<file path="config.mk">
export PLATFORM = ihp-sg13g2
export DESIGN_NAME = serial_subtractor
export DESIGN_NICKNAME = d
export VERILOG_FILES = /design/src/rtl/serial_subtractor.sv
export SDC_FILE = /design/constraint.sdc
export NUM_CORES = 1
export LEC_CHECK = 0
export BUFFER_PORTS_ARGS = -buffer_cell sg13g2_buf_2
export CORE_MARGIN = 17
export CORE_UTILIZATION = 45
export CTS_CLUSTER_DIAMETER = 150
export DETAILED_ROUTE_END_ITERATION = 8
export PLACE_DENSITY = 0.79
export SKIP_CTS_REPAIR_TIMING = 1
export SYNTH_ARGS = -nofsm -noshare
export SYNTH_HDL_FRONTEND = slang
export SYNTH_SLANG_ARGS = --single-unit
</file>
<file path="constraint.sdc">
create_clock -name clk -period 1.34 [get_ports clk]
set_clock_uncertainty 0.2 [all_clocks]
set_input_delay 0 -clock clk [delete_from_list [all_inputs] [get_ports clk]]
set_output_delay 0 -clock clk [all_outputs]
set_load 0.05 [all_outputs]
</file>
<file path="src/rtl/serial_subtractor.sv">
// Bit-serial subtractor: diff = a - b - bin, one bit per clock, LSB first.
// A single full-subtractor cell plus a borrow flop walks the operands over
// WIDTH cycles; start/busy/done frame each operation and the published
// result only changes on completion or reset.
module serial_subtractor #(
   parameter  int unsigned WIDTH = 4,
   localparam int unsigned CNT_W = $clog2(WIDTH + 1)
) (
   input  logic             clk,
   input  logic             rst_n,
   input  logic             start,
   input  logic [WIDTH-1:0] a,
   input  logic [WIDTH-1:0] b,
   input  logic             bin,
   output logic             busy,
   output logic             done,
   output logic [WIDTH-1:0] diff,
   output logic             borrow
);

   typedef enum logic {
      IDLE  = 1'b0,
      SHIFT = 1'b1
   } state_t;

   state_t           state_q;
   logic [CNT_W-1:0] cnt_q;
   logic [WIDTH-1:0] a_sr_q;
   logic [WIDTH-1:0] b_sr_q;
   logic [WIDTH-1:0] r_sr_q;
   logic             br_q;
   logic             busy_q;
   logic             done_q;
   logic [WIDTH-1:0] diff_q;
   logic             borrow_q;

   logic             d_bit;
   logic             br_d;
   logic [WIDTH-1:0] r_sr_d;
   logic             last_bit;

   // Full-subtractor cell on the current LSBs and the partial result it feeds
   always_comb begin
      d_bit    = a_sr_q[0] ^ b_sr_q[0] ^ br_q;
      br_d     = (~a_sr_q[0] & b_sr_q[0]) | (~(a_sr_q[0] ^ b_sr_q[0]) & br_q);
      r_sr_d   = {d_bit, r_sr_q[WIDTH-1:1]};
      last_bit = (cnt_q == CNT_W'(WIDTH - 1));
   end

   // Control FSM, datapath shift registers and registered outputs
   always_ff @(posedge clk) begin
      if (!rst_n) begin
         state_q  <= IDLE;
         cnt_q    <= '0;
         a_sr_q   <= '0;
         b_sr_q   <= '0;
         r_sr_q   <= '0;
         br_q     <= 1'b0;
         busy_q   <= 1'b0;
         done_q   <= 1'b0;
         diff_q   <= '0;
         borrow_q <= 1'b0;
      end else begin
         done_q <= 1'b0;
         unique case (state_q)
            IDLE: begin
               if (start) begin
                  a_sr_q  <= a;
                  b_sr_q  <= b;
                  br_q    <= bin;
                  cnt_q   <= '0;
                  busy_q  <= 1'b1;
                  state_q <= SHIFT;
               end
            end
            SHIFT: begin
               br_q   <= br_d;
               r_sr_q <= r_sr_d;
               a_sr_q <= {1'b0, a_sr_q[WIDTH-1:1]};
               b_sr_q <= {1'b0, b_sr_q[WIDTH-1:1]};
               cnt_q  <= cnt_q + CNT_W'(1);
               if (last_bit) begin
                  diff_q   <= r_sr_d;
                  borrow_q <= br_d;
                  done_q   <= 1'b1;
                  busy_q   <= 1'b0;
                  state_q  <= IDLE;
               end
            end
            default: state_q <= IDLE;
         endcase
      end
   end

   assign busy   = busy_q;
   assign done   = done_q;
   assign diff   = diff_q;
   assign borrow = borrow_q;

endmodule

</file>
# [After elaboration in Yosys (flattened, before gate mapping)]
# Index checks and enable logic that the tools add are counted.
[totals] inputBits=12 regBits=24 wordCells=40 out_inout_bits=7
[op_classes] reduce_logical=3 eq_ne=3 n_addsub=1 muxes=15 bitwise=8
[op_table] cell="$pmux W4 S2" n=2
[op_table] cell="$mux W4" n=2
[op_table] cell="$mux W1" n=6
[op_table] cell="$pmux W1 S2" n=3
[op_table] cell="$pmux W3 S2" n=1
[op_table] cell="$reduce_and A2 Y1" n=3
[op_table] cell="$add A3 B1 Y3 const B" n=1
[op_table] cell="$eq A3 B2 Y1 const B" n=1
[op_table] cell="$mux W3" n=1
[op_table] cell="$not A1 Y1" n=3
[op_table] cell="$and A1 B1 Y1" n=2
[op_table] cell="$ne A2 B1 Y1 const B" n=1
[op_table] cell="$ne A2 B2 Y1 const B" n=1
[op_table] cell="$xor A1 B1 Y1" n=2
[op_table] cell="$or A1 B1 Y1" n=1

# [Longest topological paths before layout]
# Gate-level depths: netlist of run 1.
[depth] depth_word=5 depth_mapped=5 depth_no_buf=4

# [Worst setup path before layout of run 1]
# No wires, ideal clock.
[synth_timing] path_kind="register -> register" from="reg state_q" to="reg borrow_q, in the netlist borrow" required_ns=1.009 setup_ns=0.131 path_slack_ns=0.372 period_less_slack_ns=0.968 arrival_time_ns=0.637 n_path_buf=1 path_stages_with_launch=5 cell_sequence="dfrbpq_1 buf_8 nor2b_2 nand3_1 o21ai_1"
[synth_via] elab_chain_len=1
[synth_lines] element="start, declared" line="26" source="state_t state_q;"
[synth_lines] element="start signal, assigned" line="53" source="state_q <= IDLE;"
[synth_lines] element="start signal, assigned" line="73" source="state_q <= SHIFT;"
[synth_lines] element="start signal, assigned" line="87" source="state_q <= IDLE;"
[synth_lines] element="$reduce_and A2 Y1 (no source line)"
[synth_lines] element="end signal, assigned" line="84" source="borrow_q <= br_d;"
[synth_lines] element="end, declared" line="35" source="logic borrow_q;"
# No other way between the ends.
# A chain may end at the register's enable or synchronous reset.

==> results.yml, run 1 <==
run_status:
  status: "finished clean"
global_routing:
  grt_max_degree: 9
  grt_pass1_wl_um: 5104
  track_usage: 0.04894
  antenna_found_initial: 0
  grt_remaining_overflow: 0
  grt_pass1_vias: 846
cts:
  htree_levels: 2
  clk_latency_ns: 0.20
  cts_buffers: 5
  clockRootBuffer: "buf_2"
  clk_path_buf_depth: 2
  cts_tree: "done"
  clk_pin_slew_ns: 0.06
  clkSinkCount: 23
layout:
  postLayoutCellArea_sq_um: 2506
  area_growth_pct: 27.05
  antenna_cells: 0
  drive_gt1_frac: 0.1395
  final_util: 0.5930
  final_cell_mix: "nand2_1 (28), dfrbpq_1 (23), tiehi (23), buf_2 (23), a21oi_1 (16)"
  layout_commonest_cell: "nand2_1"
  fillers: 236
  layout.nets: 185
logic_synthesis:
  synth.distinct_cells: 19
  synth_area_leader_cell: "dfrbpq_1"
  synth_top_area_frac: 0.5713
  synth_area_per_cell_sq_um: 17.15
  ys_warn_count: 1
  synthesis.instances: 115
  ys_top_cells_by_area: "dfrbpq_1 (57%), nand2_1 (10%), a21oi_1 (7.4%)"
  synth.yosys.seq_area_share: 0.5713
  syn_area_sq_um: 1972
  synth-seq-cells: 23
placement:
  numPortBuffers: 18
  dp_slack_ns: 0.2757
  place_area_sq_um: 2275
  hpwl_um: 2479
  gp_congestion: 0.4723
critical_path:
  critical_path_class: "in -> reg"
  cp_data_required_time_ns: 1.20
  crit_chain: "dlygate4sd3_1 -> buf_2 -> inv_1 -> a21oi_1 -> nand2_1 -> o21ai_1"
  endpoint_kind: "register"
  start_kind: "input pin"
  cpPeakStageDelay_ns: 0.35
  critical_path_arrival_ns: 0.98
  reg2reg_depth: 3
  slowest_stage: "dlygate4sd3_1"
  crit_fanout: 7
route:
  vias: 839
  routedWlPerCell_um: 18.38
  first_pass_iters: 4
  drt-initial-drc-count: 47
  drt_wl_total_um: 3162
  drt_drc_violations_left: 0
  drt-vias-per-instance: 4.878
  postRouteAntennaNets: 0
timing:
  finalMaxSlewViolations: 0
  setup_ws_ns: 0.2198
  finalHoldViolCount: 0
  tightestPinTransition_ns: 0.2639
  timing.final.crit_share: 0.8359
  fanout_violations: 0
  rsz0062_at_grt: "no"
  tns_ns: 0
  max_freq_mhz: 892.7
  fin_crit_ns: 1.120
  relSlewSlack: 0.8948
  finalSetupViolations: 0
die:
  die_x_um: 100.2
  rows: 17
  die_h_um: 100.2
  core_region_area_sq_um: 4226
  io_pins: 19
  taps: 0
  start_util: 0.4667
  die_area_sq_um: 10040
pwr:
  ir_worst_vdd_mv: 2.870
  cellLeakagePower_nw: 117.7
  p_per_area_nw_per_um2: 516.8
run:
  cap_violations: 0
worst_hold_path:
  hold_path_depth: 2
  worstHoldPathType: "reg -> reg"
metrics by stage:
stage	std cells	hold slack [ns]	total power, mW
detailed placement	155	-0.01823	1.077
CTS	161	-0.2436	1.283
floorplan	137	-0.1025	1.051
global route	172	0.1034	1.345
finish	172	0.09300	1.295
global placement	155	-0.02628	1.074
cells in the mapped netlist:
| library cell | count |
|---|---|
| and2_1 | 2 |
| buf_2 | 2 |
| nor2b_2 | 1 |
| nor2b_1 | 2 |
| xnor2_1 | 2 |
| xor2_1 | 2 |
| nand3_1 | 4 |
| o21ai_1 | 8 |
| nand2_1 | 28 |
| nand2b_1 | 2 |
| buf_1 | 2 |
| nor3_1 | 1 |
| a21oi_1 | 16 |
| dfrbpq_1 | 23 |
| tiehi | 1 |
| nor2_1 | 2 |
| inv_1 | 9 |
| buf_8 | 1 |
| mux2_1 | 7 |
kinds of logic after synthesis:
group           count (synthesis)  synth area share
compound gates                 24            0.1104
xor+xnor                        4           0.02944
buf+inv                        14           0.05336
flops                          23            0.5713
mux                             7           0.06440
other cells                     1          0.003680
simple gates                   42            0.1674
power by group:
group / internal [mW] / switching [mW]
Sequential: 0.952 / 0.0121
Combinational: 0.0590 / 0.0564
Clock: 0.0768 / 0.138
Total: 1.09 / 0.207
layout make-up:
cell class / count / area, sq um / share of cell area
clock inverters: 1 / 5.443 / 0.002172
tie cells: 23 / 166.9 / 0.06662
clock buffers: 5 / 45.36 / 0.01810
multi-input cells: 77 / 733.0 / 0.2925
flip-flops and latches: 23 / 1127 / 0.4497
repair buffers: 34 / 379.2 / 0.1513
inverters: 9 / 48.99 / 0.01955
metal layers:
layer / track usage / wire, um
Metal4: 0 / 42
Metal2: 0.1298 / 1845
Metal5: 0 / 0
Metal3: 0.07315 / 1274
critical path: cells and delay by family:
kind | cells | cell delay (ns)
buf+inv | 3 | 0.57
compound gates | 2 | 0.30
simple gates | 1 | 0.10
path summary, 6_finish.rpt:
path / startpoint / endpoint / slack (ns)
min: diff[0]$_SDFFE_PN0P_ / diff[0]$_SDFFE_PN0P_ / 0.09
max reg2reg: cnt_q[0]$_SDFFE_PN0P_ / diff[2]$_SDFFE_PN0P_ / 0.26
min reg2reg: diff[0]$_SDFFE_PN0P_ / diff[0]$_SDFFE_PN0P_ / 0.09
max: rst_n / diff[2]$_SDFFE_PN0P_ / 0.22
flip-flops by register name, summed over array words and instances, names as in the netlist:
name     count
br_q         1
b_sr_q       4
busy         1
cnt_q        3
a_sr_q       4
diff         4
borrow       1
r_sr_q       3
state_q      1
done         1
Power figures use the tool's default switching activity.
==> run 2: changes to the inputs <==
==> constraint.sdc (replaced) <==
create_clock -name clk -period 1.15 [get_ports clk]
set_clock_uncertainty 0.2 [all_clocks]
set_input_delay 0 -clock clk [delete_from_list [all_inputs] [get_ports clk]]
set_output_delay 0 -clock clk [all_outputs]
set_load 0.05 [all_outputs]
==> results.yml, run 2 (synthesis results as in run 1) <==
critical_path:
  endpoint_kind: "register"
  reg2reg_depth: 4
  cp_data_required_time_ns: 1.03
  critical_path_class: "in -> reg"
  startpoint: "start"
  start_kind: "input pin"
  crit_fanout: 7
  r2r-start: "cnt_q[0]$_SDFFE_PN0P_"
  critical_path_arrival_ns: 0.99
cts:
  clk_path_buf_depth: 2
  htree_levels: 2
  clk_pin_slew_ns: 0.07
  clkSinkCount: 23
  clk_latency_ns: 0.20
  cts_buffers: 5
  cts_tree: "done"
  clockRootBuffer: "buf_2"
timing:
  max_freq_mhz: 900.0
  timing.final.crit_share: 0.9661
  relSlewSlack: 0.8827
  fin_crit_ns: 1.111
  tightestPinTransition_ns: 0.2942
  finalHoldViolCount: 0
  fanout_violations: 0
  finalSetupViolations: 0
  finalMaxSlewViolations: 0
run:
  cap_violations: 0
layout:
  final_util: 0.6161
  fin_cells: 177
  layout_commonest_cell: "nand2_1"
  final_cell_mix: "nand2_1 (28), buf_2 (24), dfrbpq_1 (23), tiehi (23), a21oi_1 (16)"
  area_growth_pct: 32.01
  postLayoutCellArea_sq_um: 2604
  layout.nets: 190
  drive_gt1_frac: 0.1525
  antenna_cells: 0
worst_hold_path:
  worstHoldPathType: "in -> reg"
  hold_path.startpoint: "start"
  hold_path_depth: 5
route:
  drt_wl_total_um: 3491
  postRouteAntennaNets: 0
  routedWlPerCell_um: 19.72
  drt-initial-drc-count: 99
  drt-vias-per-instance: 5.090
  drt_drc_violations_left: 0
  vias: 901
  first_pass_iters: 4
global_routing:
  track_usage: 0.05089
  grt_pass1_wl_um: 5306
  antenna_found_initial: 0
  grt_pass1_vias: 852
  grt_max_degree: 9
  grt_remaining_overflow: 0
die:
  die_x_um: 100.2
  io_pins: 19
  taps: 0
  core_region_area_sq_um: 4226
  die_area_sq_um: 10040
  start_util: 0.4667
  die_h_um: 100.2
  rows: 17
pwr:
  ir_worst_vdd_mv: 5.012
  p_per_area_nw_per_um2: 587.9
  cellLeakagePower_nw: 114.3
run_status:
  status: "finished clean"
placement:
  hpwl_um: 2572
  numPlacedInstances: 155
  gp_congestion: 0.4742
  place_area_sq_um: 2293
  numPortBuffers: 18
run 2: final timing paths:
path,endpoint,slack (ns)
worst max-delay path,br_q$_SDFFE_PN0P_,0.04
worst min-delay path,b_sr_q[1]$_SDFFE_PN0P_,0.04
worst max register to register,diff[3]$_SDFFE_PN0P_,0.09
worst min register to register,diff[0]$_SDFFE_PN0P_,0.09
run 2: stage by stage:
stage | power (mW) | hold slack, ns | TNS, ns | worst slack, ns
final | 1.531 | 0.04007 | 0 | 0.03894
after floorplan | 1.224 | -0.1025 | 0 | 0.1821
after CTS | 1.507 | -0.2335 | 0 | 0.09373
after global placement | 1.255 | -0.02779 | 0 | 0.1374
after global routing | 1.582 | 0.04441 | -0.008563 | -0.008563
after detailed placement | 1.260 | -0.01228 | 0 | 0.1158
run 2: per-layer routing:
metal   global-route usage  up-vias  wire (um)
Metal2              0.1434      392       2059
Metal4                   0        0         76
Metal1                   -      490          -
Metal5                   0        -          0
Metal3             0.06976       19       1356
run 2: critical path, cell delays in order:
cell and delay (ns):
buf_2 0.07, dlygate4sd3_1 0.48, inv_1 0.16, a21oi_1 0.10, mux2_1 0.12, nor2_1 0.06
run 2: cell type report:
cell class | count | area [sq um]
Clock buffer | 5 | 45.36
Clock inverter | 1 | 5.443
Fill cell | 227 | 1622
Inverter | 9 | 48.99
Multi-Input combinational cell | 77 | 733.0
Sequential cell | 23 | 1127
Tie cell | 23 | 166.9
Timing Repair Buffer | 39 | 477.2
run 2: where the power goes:
| part | switching, mW | internal, mW |
|---|---|---|
| sequential | 0.0132 | 1.11 |
| clock | 0.168 | 0.0897 |
| combinational | 0.0707 | 0.0802 |
==> run 3: changes to the inputs <==
--- a/config.mk
+++ b/config.mk
@@ -10,7 +10,7 @@
 export CORE_UTILIZATION = 45
 export CTS_CLUSTER_DIAMETER = 150
 export DETAILED_ROUTE_END_ITERATION = 8
-export PLACE_DENSITY = 0.79
+export PLACE_DENSITY = 0.67
 export SKIP_CTS_REPAIR_TIMING = 1
 export SYNTH_ARGS = -nofsm -noshare
 export SYNTH_HDL_FRONTEND = slang
==> constraint.sdc (replaced) <==
create_clock -name clk -period 1.15 [get_ports clk]
set_clock_uncertainty 0.2 [all_clocks]
set_input_delay 0.23 -clock clk [delete_from_list [all_inputs] [get_ports clk]]
set_output_delay 0.23 -clock clk [all_outputs]
set_load 0.05 [all_outputs]
==> results.yml, run 3 (synthesis results as in run 1) <==
die:
  die_area_sq_um: 10040
  start_util: 0.4667
  taps: 0
  die_x_um: 100.2
  die_h_um: 100.2
  rows: 17
  io_pins: 19
  core_region_area_sq_um: 4226
route:
  routedWlPerCell_um: 19.03
  drt-vias-per-instance: 5.006
  drt_drc_violations_left: 0
  vias: 836
  first_pass_iters: 4
  postRouteAntennaNets: 0
  drt_wl_total_um: 3178
  drt-initial-drc-count: 43
critical_path:
  endpoint_kind: "register"
  critical_path_class: "reg -> reg"
  reg2reg_depth: 4
  crit_fanout: 8
  reg2reg_setup_slack_ns: 0.09
  critical_path_arrival_ns: 0.92
  cp_data_required_time_ns: 1.01
  start_kind: "register"
run_status:
  status: "finished clean"
layout:
  antenna_cells: 0
  drive_gt1_frac: 0.1617
  area_growth_pct: 20.70
  final_cell_mix: "nand2_1 (28), buf_2 (25), dfrbpq_1 (23), tiehi (23), a21oi_1 (16)"
  layout.nets: 180
  layout_commonest_cell: "nand2_1"
timing:
  finalSetupViolations: 0
  timing.final.crit_share: 0.9258
  setup_ws_ns: 0.08534
  fanout_violations: 0
  fin_crit_ns: 1.065
  relSlewSlack: 0.9407
  finalHoldViolCount: 0
  tightestPinTransition_ns: 0.1487
  max_freq_mhz: 939.3
  finalMaxSlewViolations: 0
  tns_ns: 0
  rsz0062_at_grt: "no"
global_routing:
  track_usage: 0.04937
  grt_pass1_wl_um: 5169
  grt_max_degree: 9
  grt_pass1_vias: 869
  grt_remaining_overflow: 0
  antenna_found_initial: 0
placement:
  numPortBuffers: 18
  dp_slack_ns: 0.08753
  gp_congestion: 0.4703
cts:
  clkSinkCount: 23
  clk_latency_ns: 0.20
  cts_buffers: 5
  htree_levels: 2
  cts_tree: "done"
  clockRootBuffer: "buf_2"
  clk_path_buf_depth: 2
  clk_pin_slew_ns: 0.07
pwr:
  p_per_area_nw_per_um2: 627.5
  cellLeakagePower_nw: 121.1
  p_total_mw: 1.494
  ir_worst_vdd_mv: 6.992
run:
  cap_violations: 0
worst_hold_path:
  worstHoldPathType: "in -> reg"
  hold_path_depth: 3
## run 3: cell types whose count changed in the layout (fill, tap and decap cells not counted), sizes merged
cell	before	now
buf	29	34
dlygate4sd3	15	0
## run 3: per-stage QoR
stage / hold slack (ns) / util / area (sq um) / std cells
floorplan: 0.07328 / - / 2132 / 137
global placement: 0.07991 / 0.5479 / 2315 / 160
detailed placement: 0.07587 / 0.5479 / 2315 / 160
CTS: 0.01375 / 0.5599 / 2366 / 166
global route: 0.01235 / 0.5633 / 2380 / 167
finish: 0.01594 / 0.5633 / 2380 / 167
## run 3: metal layers
layer / wire, um / vias up / global-route usage
Metal5: 0 / - / 0
Metal4: 48 / 0 / 0
Metal3: 1284 / 16 / 0.07164
Metal2: 1845 / 348 / 0.1338
Metal1: - / 472 / -
## run 3: final timing paths
path                                      startpoint                endpoint
worst max-delay path              state_q$_SDFF_PN0_  r_sr_q[3]$_SDFFE_PN0P_
worst min-delay path                            b[3]  b_sr_q[3]$_SDFFE_PN0P_
worst max register to register    state_q$_SDFF_PN0_  r_sr_q[3]$_SDFFE_PN0P_
worst min register to register  diff[2]$_SDFFE_PN0P_    diff[2]$_SDFFE_PN0P_
## run 3: critical path, stage by stage (launching register included)
cell      delay, ns
dfrbpq_1       0.25
buf_1          0.18
buf_1          0.15
nand2_1        0.06
o21ai_1        0.09
## run 3: layout make-up
cell class | count | area [sq um]
Multi-Input combinational cell | 77 | 733.0
Clock inverter | 1 | 5.443
Sequential cell | 23 | 1127
Tie cell | 23 | 166.9
Timing Repair Buffer | 29 | 254.0
Inverter | 9 | 48.99
Fill cell | 248 | 1845
Clock buffer | 5 | 45.36
## run 3: report_power, final
group / total, mW / switching [mW] / internal [mW]
registers: 1.12 / 0.0140 / 1.11
logic: 0.118 / 0.0653 / 0.0524
clock network: 0.253 / 0.163 / 0.0898
